$ cat src/rtl/xrv1_pkg.sv
// xrv1_pkg: shared constants and types for the xrv1 ALU sharing logic.
//   XRV_ALU_OP_WIDTH    : width of an ALU opcode
//   XRV_ALU_ARB_MAX_REQ : largest supported number of ALU requesters
//   xrv_alu_op_e        : ALU opcode encoding
package xrv1_pkg;

    localparam int XRV_ALU_OP_WIDTH    = 4;
    localparam int XRV_ALU_ARB_MAX_REQ = 8;

    typedef enum logic [XRV_ALU_OP_WIDTH-1:0] {
        XRV_ALU_ADD  = 4'd0,
        XRV_ALU_SUB  = 4'd1,
        XRV_ALU_SLL  = 4'd2,
        XRV_ALU_SLT  = 4'd3,
        XRV_ALU_SLTU = 4'd4,
        XRV_ALU_XOR  = 4'd5,
        XRV_ALU_SRL  = 4'd6,
        XRV_ALU_SRA  = 4'd7,
        XRV_ALU_OR   = 4'd8,
        XRV_ALU_AND  = 4'd9,
        XRV_ALU_EQ   = 4'd10,
        XRV_ALU_NE   = 4'd11,
        XRV_ALU_LT   = 4'd12,
        XRV_ALU_GE   = 4'd13,
        XRV_ALU_LTU  = 4'd14,
        XRV_ALU_GEU  = 4'd15
    } xrv_alu_op_e;

endpackage

$ cat src/rtl/xrv1_rr_arb.sv
// xrv1_rr_arb: combinational round-robin arbiter.
//   req     : request vector, one bit per requester
//   ptr     : highest-priority requester index for this cycle
//   gnt     : one-hot grant (zero when nothing requests)
//   gnt_idx : encoded index of the granted requester
// The pointer register is owned by the instantiating module.
module xrv1_rr_arb #(
    parameter int N     = 2,
    parameter int PTR_W = $clog2(N)
) (
    input  logic [N-1:0]     req,
    input  logic [PTR_W-1:0] ptr,
    output logic [N-1:0]     gnt,
    output logic [PTR_W-1:0] gnt_idx
);

    int   w_idx;
    logic w_found;

    // Scan N positions starting at ptr, wrapping past N-1 back to 0.
    always_comb begin
        gnt     = '0;
        gnt_idx = '0;
        w_found = 1'b0;
        w_idx   = 0;
        for (int k = 0; k < N; k++) begin
            w_idx = int'(ptr) + k;
            if (w_idx >= N) begin
                w_idx = w_idx - N;
            end
            if (!w_found && req[w_idx]) begin
                w_found     = 1'b1;
                gnt[w_idx]  = 1'b1;
                gnt_idx     = PTR_W'(w_idx);
            end
        end
    end

endmodule

$ cat src/rtl/xrv1_alu_arb.sv
// xrv1_alu_arb: shares one single-cycle ALU between NUM_REQ_P issue sources.
//   clk_i, rst_i (async, active-high), flush_i (kills in-flight ops)
//   req_*        : per-requester valid/grant and flattened opcode/operands/itag
//   alu_*_o      : registered issue stage driving the ALU; alu_rdy_i back-pressure
//   alu_*_i      : combinational ALU result, captured into the result stage
//   rsp_*        : shared response bus, rsp_vld_o one-hot on the owning requester
// A round-robin grant loads the issue stage; a fire moves the op into the result
// stage; full throughput is one op per cycle with both stages occupied.
module xrv1_alu_arb
    import xrv1_pkg::*;
#(
    parameter int NUM_REQ_P    = 2,
    parameter int DATA_WIDTH_P = 32,
    // 0 means "not set": every instantiation is expected to override this.
    parameter int ITAG_WIDTH_P = 0,
    localparam int ITAG_W      = (ITAG_WIDTH_P > 0) ? ITAG_WIDTH_P : 1
) (
    input  logic                                  clk_i,
    input  logic                                  rst_i,
    input  logic                                  flush_i,
    input  logic [NUM_REQ_P-1:0]                  req_vld_i,
    output logic [NUM_REQ_P-1:0]                  req_rdy_o,
    input  logic [NUM_REQ_P*XRV_ALU_OP_WIDTH-1:0] req_opc_i,
    input  logic [NUM_REQ_P*DATA_WIDTH_P-1:0]     req_src0_i,
    input  logic [NUM_REQ_P*DATA_WIDTH_P-1:0]     req_src1_i,
    input  logic [NUM_REQ_P*ITAG_W-1:0]           req_itag_i,
    output logic                                  alu_req_o,
    input  logic                                  alu_rdy_i,
    output logic [XRV_ALU_OP_WIDTH-1:0]           alu_opc_o,
    output logic [DATA_WIDTH_P-1:0]               alu_src0_o,
    output logic [DATA_WIDTH_P-1:0]               alu_src1_o,
    output logic [ITAG_W-1:0]                     alu_itag_o,
    input  logic                                  alu_done_i,
    input  logic [DATA_WIDTH_P-1:0]               alu_res_i,
    input  logic                                  alu_cmp_res_i,
    input  logic [ITAG_W-1:0]                     alu_itag_i,
    output logic [NUM_REQ_P-1:0]                  rsp_vld_o,
    input  logic [NUM_REQ_P-1:0]                  rsp_rdy_i,
    output logic [DATA_WIDTH_P-1:0]               rsp_res_o,
    output logic                                  rsp_cmp_o,
    output logic [ITAG_W-1:0]                     rsp_itag_o
);

    localparam int PTR_W = $clog2(NUM_REQ_P);
    localparam int OPW   = XRV_ALU_OP_WIDTH;

    // Unflattened request payloads
    logic [OPW-1:0]          w_opc  [NUM_REQ_P];
    logic [DATA_WIDTH_P-1:0] w_src0 [NUM_REQ_P];
    logic [DATA_WIDTH_P-1:0] w_src1 [NUM_REQ_P];
    logic [ITAG_W-1:0]       w_itag [NUM_REQ_P];

    // Issue stage
    logic                    r_is_vld;
    logic [PTR_W-1:0]        r_is_owner;
    logic [OPW-1:0]          r_is_opc;
    logic [DATA_WIDTH_P-1:0] r_is_src0;
    logic [DATA_WIDTH_P-1:0] r_is_src1;
    logic [ITAG_W-1:0]       r_is_itag;

    // Result stage
    logic                    r_rs_vld;
    logic [PTR_W-1:0]        r_rs_owner;
    logic [DATA_WIDTH_P-1:0] r_rs_res;
    logic                    r_rs_cmp;
    logic [ITAG_W-1:0]       r_rs_itag;

    logic [PTR_W-1:0]        r_rr_ptr;

    logic                    w_rs_free;
    logic                    w_is_fire;
    logic                    w_is_free;
    logic                    w_grant_en;
    logic                    w_any_gnt;
    logic [NUM_REQ_P-1:0]    w_gnt;
    logic [PTR_W-1:0]        w_gnt_idx;
    logic [PTR_W-1:0]        w_ptr_next;
    // alu_done_i is redundant with the fire condition for a single-cycle ALU.
    logic                    w_unused;

    genvar gi;
    generate
        for (gi = 0; gi < NUM_REQ_P; gi++) begin : g_unpack
            assign w_opc[gi]     = req_opc_i [gi*OPW         +: OPW];
            assign w_src0[gi]    = req_src0_i[gi*DATA_WIDTH_P +: DATA_WIDTH_P];
            assign w_src1[gi]    = req_src1_i[gi*DATA_WIDTH_P +: DATA_WIDTH_P];
            assign w_itag[gi]    = req_itag_i[gi*ITAG_W       +: ITAG_W];
            assign rsp_vld_o[gi] = r_rs_vld && (r_rs_owner == PTR_W'(gi));
        end
    endgenerate

    assign w_unused   = alu_done_i;

    assign w_rs_free  = !r_rs_vld || rsp_rdy_i[r_rs_owner];
    assign w_is_fire  = r_is_vld && alu_rdy_i && w_rs_free;
    assign w_is_free  = !r_is_vld || w_is_fire;
    // rst_i gates the grant so req_rdy_o reads 0 throughout reset.
    assign w_grant_en = w_is_free && !flush_i && !rst_i;

    xrv1_rr_arb #(
        .N     (NUM_REQ_P),
        .PTR_W (PTR_W)
    ) u_rr_arb (
        .req     (req_vld_i),
        .ptr     (r_rr_ptr),
        .gnt     (w_gnt),
        .gnt_idx (w_gnt_idx)
    );

    assign req_rdy_o  = w_grant_en ? w_gnt : '0;
    assign w_any_gnt  = |req_rdy_o;
    assign w_ptr_next = (w_gnt_idx == PTR_W'(NUM_REQ_P-1)) ? '0 : w_gnt_idx + PTR_W'(1);

    always_ff @(posedge clk_i or posedge rst_i) begin
        if (rst_i) begin
            r_is_vld   <= 1'b0;
            r_is_owner <= '0;
            r_is_opc   <= '0;
            r_is_src0  <= '0;
            r_is_src1  <= '0;
            r_is_itag  <= '0;
            r_rs_vld   <= 1'b0;
            r_rs_owner <= '0;
            r_rs_res   <= '0;
            r_rs_cmp   <= 1'b0;
            r_rs_itag  <= '0;
            r_rr_ptr   <= '0;
        end else if (flush_i) begin
            // Only valids drop; payloads and the pointer keep their values.
            r_is_vld <= 1'b0;
            r_rs_vld <= 1'b0;
        end else begin
            if (w_is_fire) begin
                r_rs_vld   <= 1'b1;
                r_rs_owner <= r_is_owner;
                r_rs_res   <= alu_res_i;
                r_rs_cmp   <= alu_cmp_res_i;
                r_rs_itag  <= alu_itag_i;
            end else if (r_rs_vld && rsp_rdy_i[r_rs_owner]) begin
                r_rs_vld <= 1'b0;
            end

            if (w_any_gnt) begin
                r_is_vld   <= 1'b1;
                r_is_owner <= w_gnt_idx;
                r_is_opc   <= w_opc[w_gnt_idx];
                r_is_src0  <= w_src0[w_gnt_idx];
                r_is_src1  <= w_src1[w_gnt_idx];
                r_is_itag  <= w_itag[w_gnt_idx];
                r_rr_ptr   <= w_ptr_next;
            end else if (w_is_fire) begin
                r_is_vld <= 1'b0;
            end
        end
    end

    assign alu_req_o  = r_is_vld;
    assign alu_opc_o  = r_is_opc;
    assign alu_src0_o = r_is_src0;
    assign alu_src1_o = r_is_src1;
    assign alu_itag_o = r_is_itag;
    assign rsp_res_o  = r_rs_res;
    assign rsp_cmp_o  = r_rs_cmp;
    assign rsp_itag_o = r_rs_itag;

endmodule

$ cat config.mk
export PLATFORM = ihp-sg13g2
export DESIGN_NAME = xrv1_alu_arb
export DESIGN_NICKNAME = d
export VERILOG_FILES = /design/src/rtl/xrv1_pkg.sv /design/src/rtl/xrv1_rr_arb.sv /design/src/rtl/xrv1_alu_arb.sv
export SDC_FILE = /design/constraint.sdc
export NUM_CORES = 1
export LEC_CHECK = 0
export BUFFER_PORTS_ARGS = -buffer_cell sg13g2_buf_2
export CORE_ASPECT_RATIO = 0.7
export CORE_MARGIN = 20
export CORE_UTILIZATION = 40
export CTS_BUF_LIST = sg13g2_buf_2 sg13g2_buf_4 sg13g2_buf_8
export CTS_CLUSTER_DIAMETER = 80
export CTS_CLUSTER_SIZE = 6
export DETAILED_ROUTE_END_ITERATION = 8
export HOLD_SLACK_MARGIN = 0.1
export PLACE_DENSITY = 0.72
export SKIP_CTS_REPAIR_TIMING = 1
export SYNTH_ARGS = -nofsm -noshare
export SYNTH_HDL_FRONTEND = slang
export SYNTH_SLANG_ARGS = --single-unit
$ cat constraint.sdc
create_clock -name clk_i -period 3.88 [get_ports clk_i]
set_input_delay 0.776 -clock clk_i [delete_from_list [all_inputs] [get_ports clk_i]]
set_output_delay 0.776 -clock clk_i [all_outputs]
set_load 0.03 [all_outputs]
==> flow_summary.ini, run 1 <==
[worst_setup_path]
timing.rr.start = r_rs_owner
cp-start-kind = primary input
crit_chain = buf_2 -> mux2_1 -> o21ai_1 -> a21oi_1 -> and2_1 -> buf_2
r2r-end = rsp_res_o[11]
endpoint_kind = output port
timing_worst_setup_path_type = in -> out
cpMostUsedCell = buf_2
critPathRequiredTime_ns = 3.10
cp_slowest_cell = o21ai_1
max_stage_delay_ns = 0.31
crit_path_start = rsp_rdy_i[0]
cp.arrival_ns = 1.65
crit_fanout = 7
rrSetupSlack_ns = 1.82
rr_worst_depth = 6

[power]
switching_share_pct = 23.9
clkPwrFrac_pct = 17.4
powerDensity_mw_per_mm2 = 278
comb_power_share_pct = 24.8
internal_power_mw = 2.54
ir_drop_mv = 2.69
leakage_nw = 698
switchingPower_uw = 799
pwr-share-seq_pct = 57.8

[route]
wl_per_cell_um = 33.5
first_pass_iters = 4
vias = 3665
drtIter0Drc = 86
routed_via_density = 5.54
final_antenna_net_count = 0
drc_errors = 0
wirelength_um = 22200

[die]
die_w_um = 220
fp.dieArea_mm2 = 0.0365
tap_cells = 0
boundaryPins = 289
fp.dieH_um = 166
start_util_pct = 41.7
coreArea_mm2 = 0.0217
placementRows = 32

[job]
maxCapViolations = 0

[logic_synthesis]
synth.distinct_cells = 20
synth_fp_nets = 513
synth_flop_cell = dfrbpq_1
synth_top_area_share_pct = 58.4
synth_warnings = 1
synth.area.top_cells = dfrbpq_1, mux2_1, buf_8
synth_area_mm2 = 0.00905
synth.top_cells.by_count = mux2_1, dfrbpq_1, buf_1
yosysMostFrequentCell = mux2_1
ys_seq_area_share_pct = 58.4
netlist_instances = 332
yosysTopAreaCell = dfrbpq_1
synth-seq-cells = 108
avgSynthCellArea_um2 = 27.3

[timing]
fmax_mhz = 412
worst_pin_slew_ns = 0.667
drv_slew = 0
tns_ns = 0
skew_ns = 0.00433
finalCriticalPeriod_ns = 2.43
setup_viol = 0
drv_fanout = 1
final_hold_viol_count = 0
slew_headroom_pct = 73.4
rsz0062_at_grt = false
whs_ns = 0.314
min_period_over_period_pct = 62.5

[final_layout]
fin_nets = 840
diodes = 0
syn_to_final_growth_pct = 33.0
layout-drive-gt1-share_pct = 46.1
fin_cells = 661
stdcell_area_mm2 = 0.0120

[clock_tree]
htreeDepth = 4
root_buffer = buf_8
clock_latency_ns = 0.23
cts_tree = built
cts_num_sinks = 108
numCtsBuffers = 17
clock_path_buffers = 2
clk_pin_slew_ns = 0.03

[hold_path]
min-delay-start = r_is_owner
hp-class = reg -> reg
hold_end = r_is_owner
whs_path_depth = 1

[placed_design]
place_area_mm2 = 0.0116
io_buffers = 287
routabilityCongestion = 0.614
dp.final_hpwl_um = 18800
dp.cells = 640

[global_routing]
grt_max_degree = 17
grt_usage_pct = 7.97
grt-ovfl-total = 0
antenna_found_initial = 0
grt_pass1_wl_um = 32500
grt_pass1_vias = 4251

[outcome]
status = finished, violations left
violations = max-fanout violations
-- cells by family after synthesis --
family	after synthesis	share of synthesized area, %
AO/OA/AOI/OAI	9	1.12
buffers and inverters	26	4.11
flip-flops	108	58.4
multiplexers	175	35.1
AND/OR/NAND/NOR	14	1.24
-- registers in the layout, indices dropped and copies added (netlist names) --
name,cells
r_rs_owner,1
alu_itag_o,1
r_rs_vld,1
r_rr_ptr,1
alu_opc_o,4
alu_src1_o,32
alu_src0_o,32
rsp_cmp_o,1
alu_req_o,1
rsp_itag_o,1
r_is_owner,1
rsp_res_o,32
-- power by group through the flow --
stage               sequential [mW]  combinational, mW  clock [mW]
CTS                            1.94              0.841       0.597
finish                         1.93              0.830       0.582
floorplan                      2.18              0.260           0
global route                   1.96              0.880       0.632
detailed placement             1.95              0.840           0
global placement               1.94              0.835           0
-- placed cells by master (no fill, tap or decap), types with 2 or more instances in the layout --
cell type	synthesis	layout
a21oi_1	2	2
nand2_1	4	4
a21o_1	3	3
mux2_1	175	175
inv_1	4	8
buf_8	4	17
nor2_1	4	4
and2_1	2	2
dfrbpq_1	108	108
buf_1	7	43
buf_2	3	287
a22oi_1	2	2
-- final cells by class --
| class | count | area (µm²) |
|---|---|---|
| clock inverters | 4 | 21.8 |
| fillers | 1138 | 9670 |
| inverters | 4 | 21.8 |
| multi-input cells | 198 | 3390 |
| repair buffers | 330 | 2920 |
| clock buffers | 17 | 401 |
| flip-flops and latches | 108 | 5290 |
-- per-stage QoR --
step                utilization, %  worst slack [ns]  total power [mW]
floorplan                        -              1.03              2.44
global placement              53.5              1.31              2.78
detailed placement            53.5              1.25              2.79
CTS                           55.4              1.45              3.37
global route                  55.4              1.32              3.47
finish                        55.4              1.45              3.34
-- worst max-delay path: cells and delay by family --
family / cells / cell delay, ns
compound gates: 2 / 0.47
buf+inv: 2 / 0.18
mux: 1 / 0.12
simple gates: 1 / 0.11
-- worst max-delay path by stage --
stage,to,cells past startpoint,slack [ns]
CTS,req_rdy_o[0],6,1.45
finish,req_rdy_o[0],6,1.45
global route,rsp_res_o[11],7,1.32
detailed placement,rsp_res_o[14],7,1.25
floorplan,alu_itag_o,1,1.03
global placement,rsp_res_o[11],7,1.31
-- layer usage --
metal	wire, µm	track usage, %
Metal5	0	0
Metal4	71	0
Metal3	10600	14.0
Metal2	11500	18.3
No activity file was read; power rests on OpenSTA's default activity.
==> run 2, diff against run 1 <==
ABC_AREA = 1   (was unset)
PLACE_DENSITY = 0.7   (was 0.72)
clock period = 2.4 ns   (was 3.88 ns; I/O delays follow)
==> flow_summary.ini, run 2 <==
[hold_path]
hp-class = reg -> reg
whs_path_depth = 2

[timing]
finalCriticalPeriod_ns = 1.83
drv_slew = 0
rsz0062_at_grt = false
setup_ws_ns = 0.569
skew_ns = 0.00368
setup_viol = 0
final_hold_viol_count = 0
tns_ns = 0
slew_headroom_pct = 85.7
fmax_mhz = 546
drv_fanout = 1
min_period_over_period_pct = 76.3
worst_pin_slew_ns = 0.360

[route]
wl_per_cell_um = 29.3
wirelength_um = 23900
first_pass_iters = 4
drtIter0Drc = 154
final_antenna_net_count = 0
routed_via_density = 5.22
drc_errors = 0
vias = 4251

[logic_synthesis]
synth.top_cells.by_count = nand2_1, dfrbpq_1, mux2_1
synth_warnings = 1
netlist_instances = 479
synth-seq-cells = 108
synth.distinct_cells = 19
synth_flop_cell = dfrbpq_1
synth.area.top_cells = dfrbpq_1, mux2_1, nand2_1
synth_top_area_share_pct = 53.4
yosysMostFrequentCell = nand2_1
yosysTopAreaCell = dfrbpq_1
avgSynthCellArea_um2 = 20.7
synth_area_mm2 = 0.00991
ys_seq_area_share_pct = 53.4
synth_fp_nets = 660

[worst_setup_path]
endpoint_kind = output port
crit_fanout = 8
cp-start-kind = primary input
rr_worst_depth = 7
cpMostUsedCell = buf_2
timing_worst_setup_path_type = in -> out
critPathRequiredTime_ns = 1.92
cp.arrival_ns = 1.35
max_stage_delay_ns = 0.29
cp_slowest_cell = buf_1
crit_chain = buf_2 -> inv_4 -> o21ai_1 -> buf_1 -> nor2_1 -> buf_2

[global_routing]
grt_max_degree = 17
grt-ovfl-total = 0
grt_pass1_wl_um = 35300
grt_pass1_vias = 4930
antenna_found_initial = 0
grt_usage_pct = 8.07

[outcome]
violations = max-fanout violations
status = finished, violations left

[power]
clkPwrFrac_pct = 16.2
switching_share_pct = 26.4
comb_power_share_pct = 27.2
switchingPower_mw = 1.55
pwr-share-seq_pct = 56.6
leakage_nw = 805
ir_drop_mv = 6.23
powerDensity_mw_per_mm2 = 463
internal_power_mw = 4.32

[final_layout]
stdcell_area_mm2 = 0.0127
layout-drive-gt1-share_pct = 49.0
diodes = 0
fin_nets = 994
fill_cells = 1344
layout_commonest_cell = buf_2
layout_common_cells = buf_2, nand2_1, dfrbpq_1, mux2_1, nand2_2
syn_to_final_growth_pct = 28.0

[die]
placementRows = 34
tap_cells = 0
fp.dieArea_mm2 = 0.0392
boundaryPins = 289
coreArea_mm2 = 0.0241
start_util_pct = 41.1
die_w_um = 228
fp.dieH_um = 172

[placed_design]
place_ws_ns = 0.492
dp.final_hpwl_um = 20400
routabilityCongestion = 0.619
io_buffers = 287
place_area_mm2 = 0.0123

[clock_tree]
cts_num_sinks = 108
clk_pin_slew_ns = 0.03
htreeDepth = 4
cts_tree = built
numCtsBuffers = 17
root_buffer = buf_8
clock_latency_ns = 0.23
clock_path_buffers = 2

[job]
maxCapViolations = 0
run 2: changes by cell type in the layout (fill, tap and decap cells not counted), sizes merged, moves of 2 or more:
cell,before,now
mux2,175,103
nand2,4,216
and2,2,0
a22oi,2,0
a21o,3,0
o21ai,1,4
inv,8,13
buf,347,360
run 2: cell type report:
type                    instances  area (µm²)  share of cell area [%]
flip-flops and latches        108        5290                    41.7
inverters                       9        59.9                   0.472
clock buffers                  17         401                    3.16
clock inverters                 4        21.8                   0.172
multi-input cells             334        3870                    30.5
repair buffers                343        3040                    24.0
run 2: metal layers:
metal	track usage [%]	wire (µm)	share of wire (%)	up-vias
Metal2	18.5	12300	51	1930
Metal5	0	0	0	-
Metal4	0	44	0.18	0
Metal1	-	-	-	2303
Metal3	14.2	11600	48	18
run 2: cells by family after synthesis:
group                  after synthesis  synth area share [%]
DFF                                108                  53.4
buffers and inverters               37                  7.56
muxes                              103                  18.9
AOI/OAI and AO/OA                    8                 0.787
and+or+nand+nor                    223                  19.4
run 2: per-stage QoR:
step | power (mW) | hold slack (ns) | util, % | instances
floorplan | 4.33 | 0.267 | - | 479
global placement | 4.93 | 0.276 | 50.9 | 794
detailed placement | 4.96 | 0.278 | 50.9 | 794
CTS | 5.92 | 0.288 | 52.6 | 815
global route | 6.12 | 0.295 | 52.6 | 815
finish | 5.87 | 0.286 | 52.6 | 815
run 2: worst paths after layout:
path                                start        endpoint  slack, ns
setup / recovery             req_vld_i[0]    req_rdy_o[1]       0.57
hold / removal             alu_src0_o[21]  alu_src0_o[21]       0.29
setup reg to reg                 r_rr_ptr    alu_opc_o[3]       0.91
hold reg to reg            alu_src0_o[21]  alu_src0_o[21]       0.29
max in group asynchronous           rst_i  alu_src0_o[21]       1.25
min in group asynchronous           rst_i   rsp_res_o[28]       0.51
run 2: critical path: cells and delay by family:
| kind | cells | cell delay (ns) |
|---|---|---|
| buffers and inverters | 4 | 0.55 |
| and+or+nand+nor | 1 | 0.13 |
| AOI/OAI and AO/OA | 1 | 0.20 |
run 2: power groups by stage:
stage               clock network [mW]  registers [mW]  logic [mW]
floorplan                            0            3.79       0.545
global placement                     0            3.32        1.61
detailed placement                   0            3.34        1.62
CTS                              0.976            3.33        1.62
global route                      1.04            3.36        1.71
finish                           0.953            3.32        1.60
==> run 3, diff against run 2 <==
PLACE_DENSITY = 0.73   (was 0.7)
clock period = 1.5 ns   (was 2.4 ns; I/O delays follow)
==> flow_summary.ini, run 3 (same netlist as run 2, synthesis figures left out) <==
[die]
boundaryPins = 289
start_util_pct = 41.1
coreArea_mm2 = 0.0241
fp.dieH_um = 172
fp.dieArea_mm2 = 0.0392
placementRows = 34
die_w_um = 228
tap_cells = 0

[global_routing]
grt_pass1_wl_um = 34200
grt-ovfl-total = 0
grt_pass1_vias = 4840
grt_max_degree = 17
antenna_found_initial = 0
top_usage_layer = Metal2
use_metal4_pct = 0
metal3_usage_pct = 14.3
grt_usage_pct = 7.84
grt_use_metal2_pct = 17.3

[final_layout]
diodes = 0
fin_util_pct = 53.5
fin_nets = 1005
stdcell_area_mm2 = 0.0129
layout_commonest_cell = buf_2
syn_to_final_growth_pct = 30.3
layout-drive-gt1-share_pct = 51.6
layout_common_cells = buf_2, nand2_1, dfrbpq_1, mux2_1, nand2_2
fin_cells = 826

[clock_tree]
clk_pin_slew_ns = 0.03
cts_num_sinks = 108
numCtsBuffers = 17
root_buffer = buf_8
clock_latency_ns = 0.23
htreeDepth = 4
clock_path_buffers = 2
cts_tree = built

[worst_setup_path]
critPathRequiredTime_ns = 1.20
timing.rr.start = alu_req_o
crit_chain = nand2_1 -> inv_1 -> nand2_2 -> nand2_2 -> nand2_2 -> nor2_1 -> buf_2
cpMostUsedCell = nand2_2
cp.arrival_ns = 1.05
cp_slowest_cell = dfrbpq_1
endpoint_kind = output port
crit_path_start = alu_req_o
cp-start-kind = flop
crit_fanout = 4
max_stage_delay_ns = 0.22
timing_worst_setup_path_type = reg -> out

[power]
ir_drop_mv = 17.7
powerDensity_mw_per_mm2 = 729
leakage_nw = 796

[route]
routed_via_density = 5.09
wirelength_um = 23600
drtIter0Drc = 134
first_pass_iters = 4
final_antenna_net_count = 0
drc_errors = 0
vias = 4202
wl_per_cell_um = 28.6

[placed_design]
dp.final_hpwl_um = 20200
dp.cells = 805
routabilityCongestion = 0.620
place_area_mm2 = 0.0125
io_buffers = 287

[timing]
drv_slew = 0
min_period_over_period_pct = 90.3
worst_pin_slew_ns = 0.259
rsz0062_at_grt = false
finalCriticalPeriod_ns = 1.35
drv_fanout = 1
setup_viol = 0
final_hold_viol_count = 0
tns_ns = 0
fmax_mhz = 738
whs_ns = 0.212
skew_ns = 0.00221
slew_headroom_pct = 89.7

[hold_path]
hp-class = in -> reg
min-delay-start = flush_i

[outcome]
violations = max-fanout violations
status = finished, violations left

[job]
maxCapViolations = 0
## run 3: area by class of cell
type                    count  area (µm²)
clock inverters             4        21.8
flip-flops and latches    108        5290
repair buffers            354        3260
fillers                  1318       11200
multi-input cells         334        3880
clock buffers              17         401
inverters                   9        59.9
## run 3: critical path: cells and delay by family, from the launching register on
family                 cells  cell delay, ns
AND/OR/NAND/NOR            5            0.40
flip-flops                 1            0.22
buffers and inverters      2            0.21
## run 3: routing by layer
metal	wire length, µm	share of wire [%]
Metal2	11900	50
Metal3	11700	49
Metal4	48	0.20
Metal5	0	0
## run 3: worst paths after layout
path / end / slack [ns] / cells past startpoint
min in group asynchronous: alu_src1_o[24] / 0.35 / 2
max: req_rdy_o[1] / 0.15 / 7
min reg2reg: alu_src0_o[15] / 0.28 / 2
min: r_rs_vld / 0.21 / 2
max reg2reg: alu_src1_o[7] / 0.23 / 10
max in group asynchronous: rsp_res_o[28] / 0.68 / 4
## run 3: metrics by stage
step / power, mW / worst slack [ns]
after CTS: 9.51 / 0.0454
after global placement: 7.94 / 0.0295
after floorplan: 6.93 / 0.0465
after global routing: 9.81 / 0.0194
final: 9.41 / 0.145
after detailed placement: 7.98 / 0.0100
## run 3: power breakdown
part	internal [mW]	switching [mW]	total, mW
Sequential	5.00	0.310	5.31
Combinational	1.11	1.48	2.59
Clock	0.835	0.677	1.51
Total	6.94	2.47	9.41
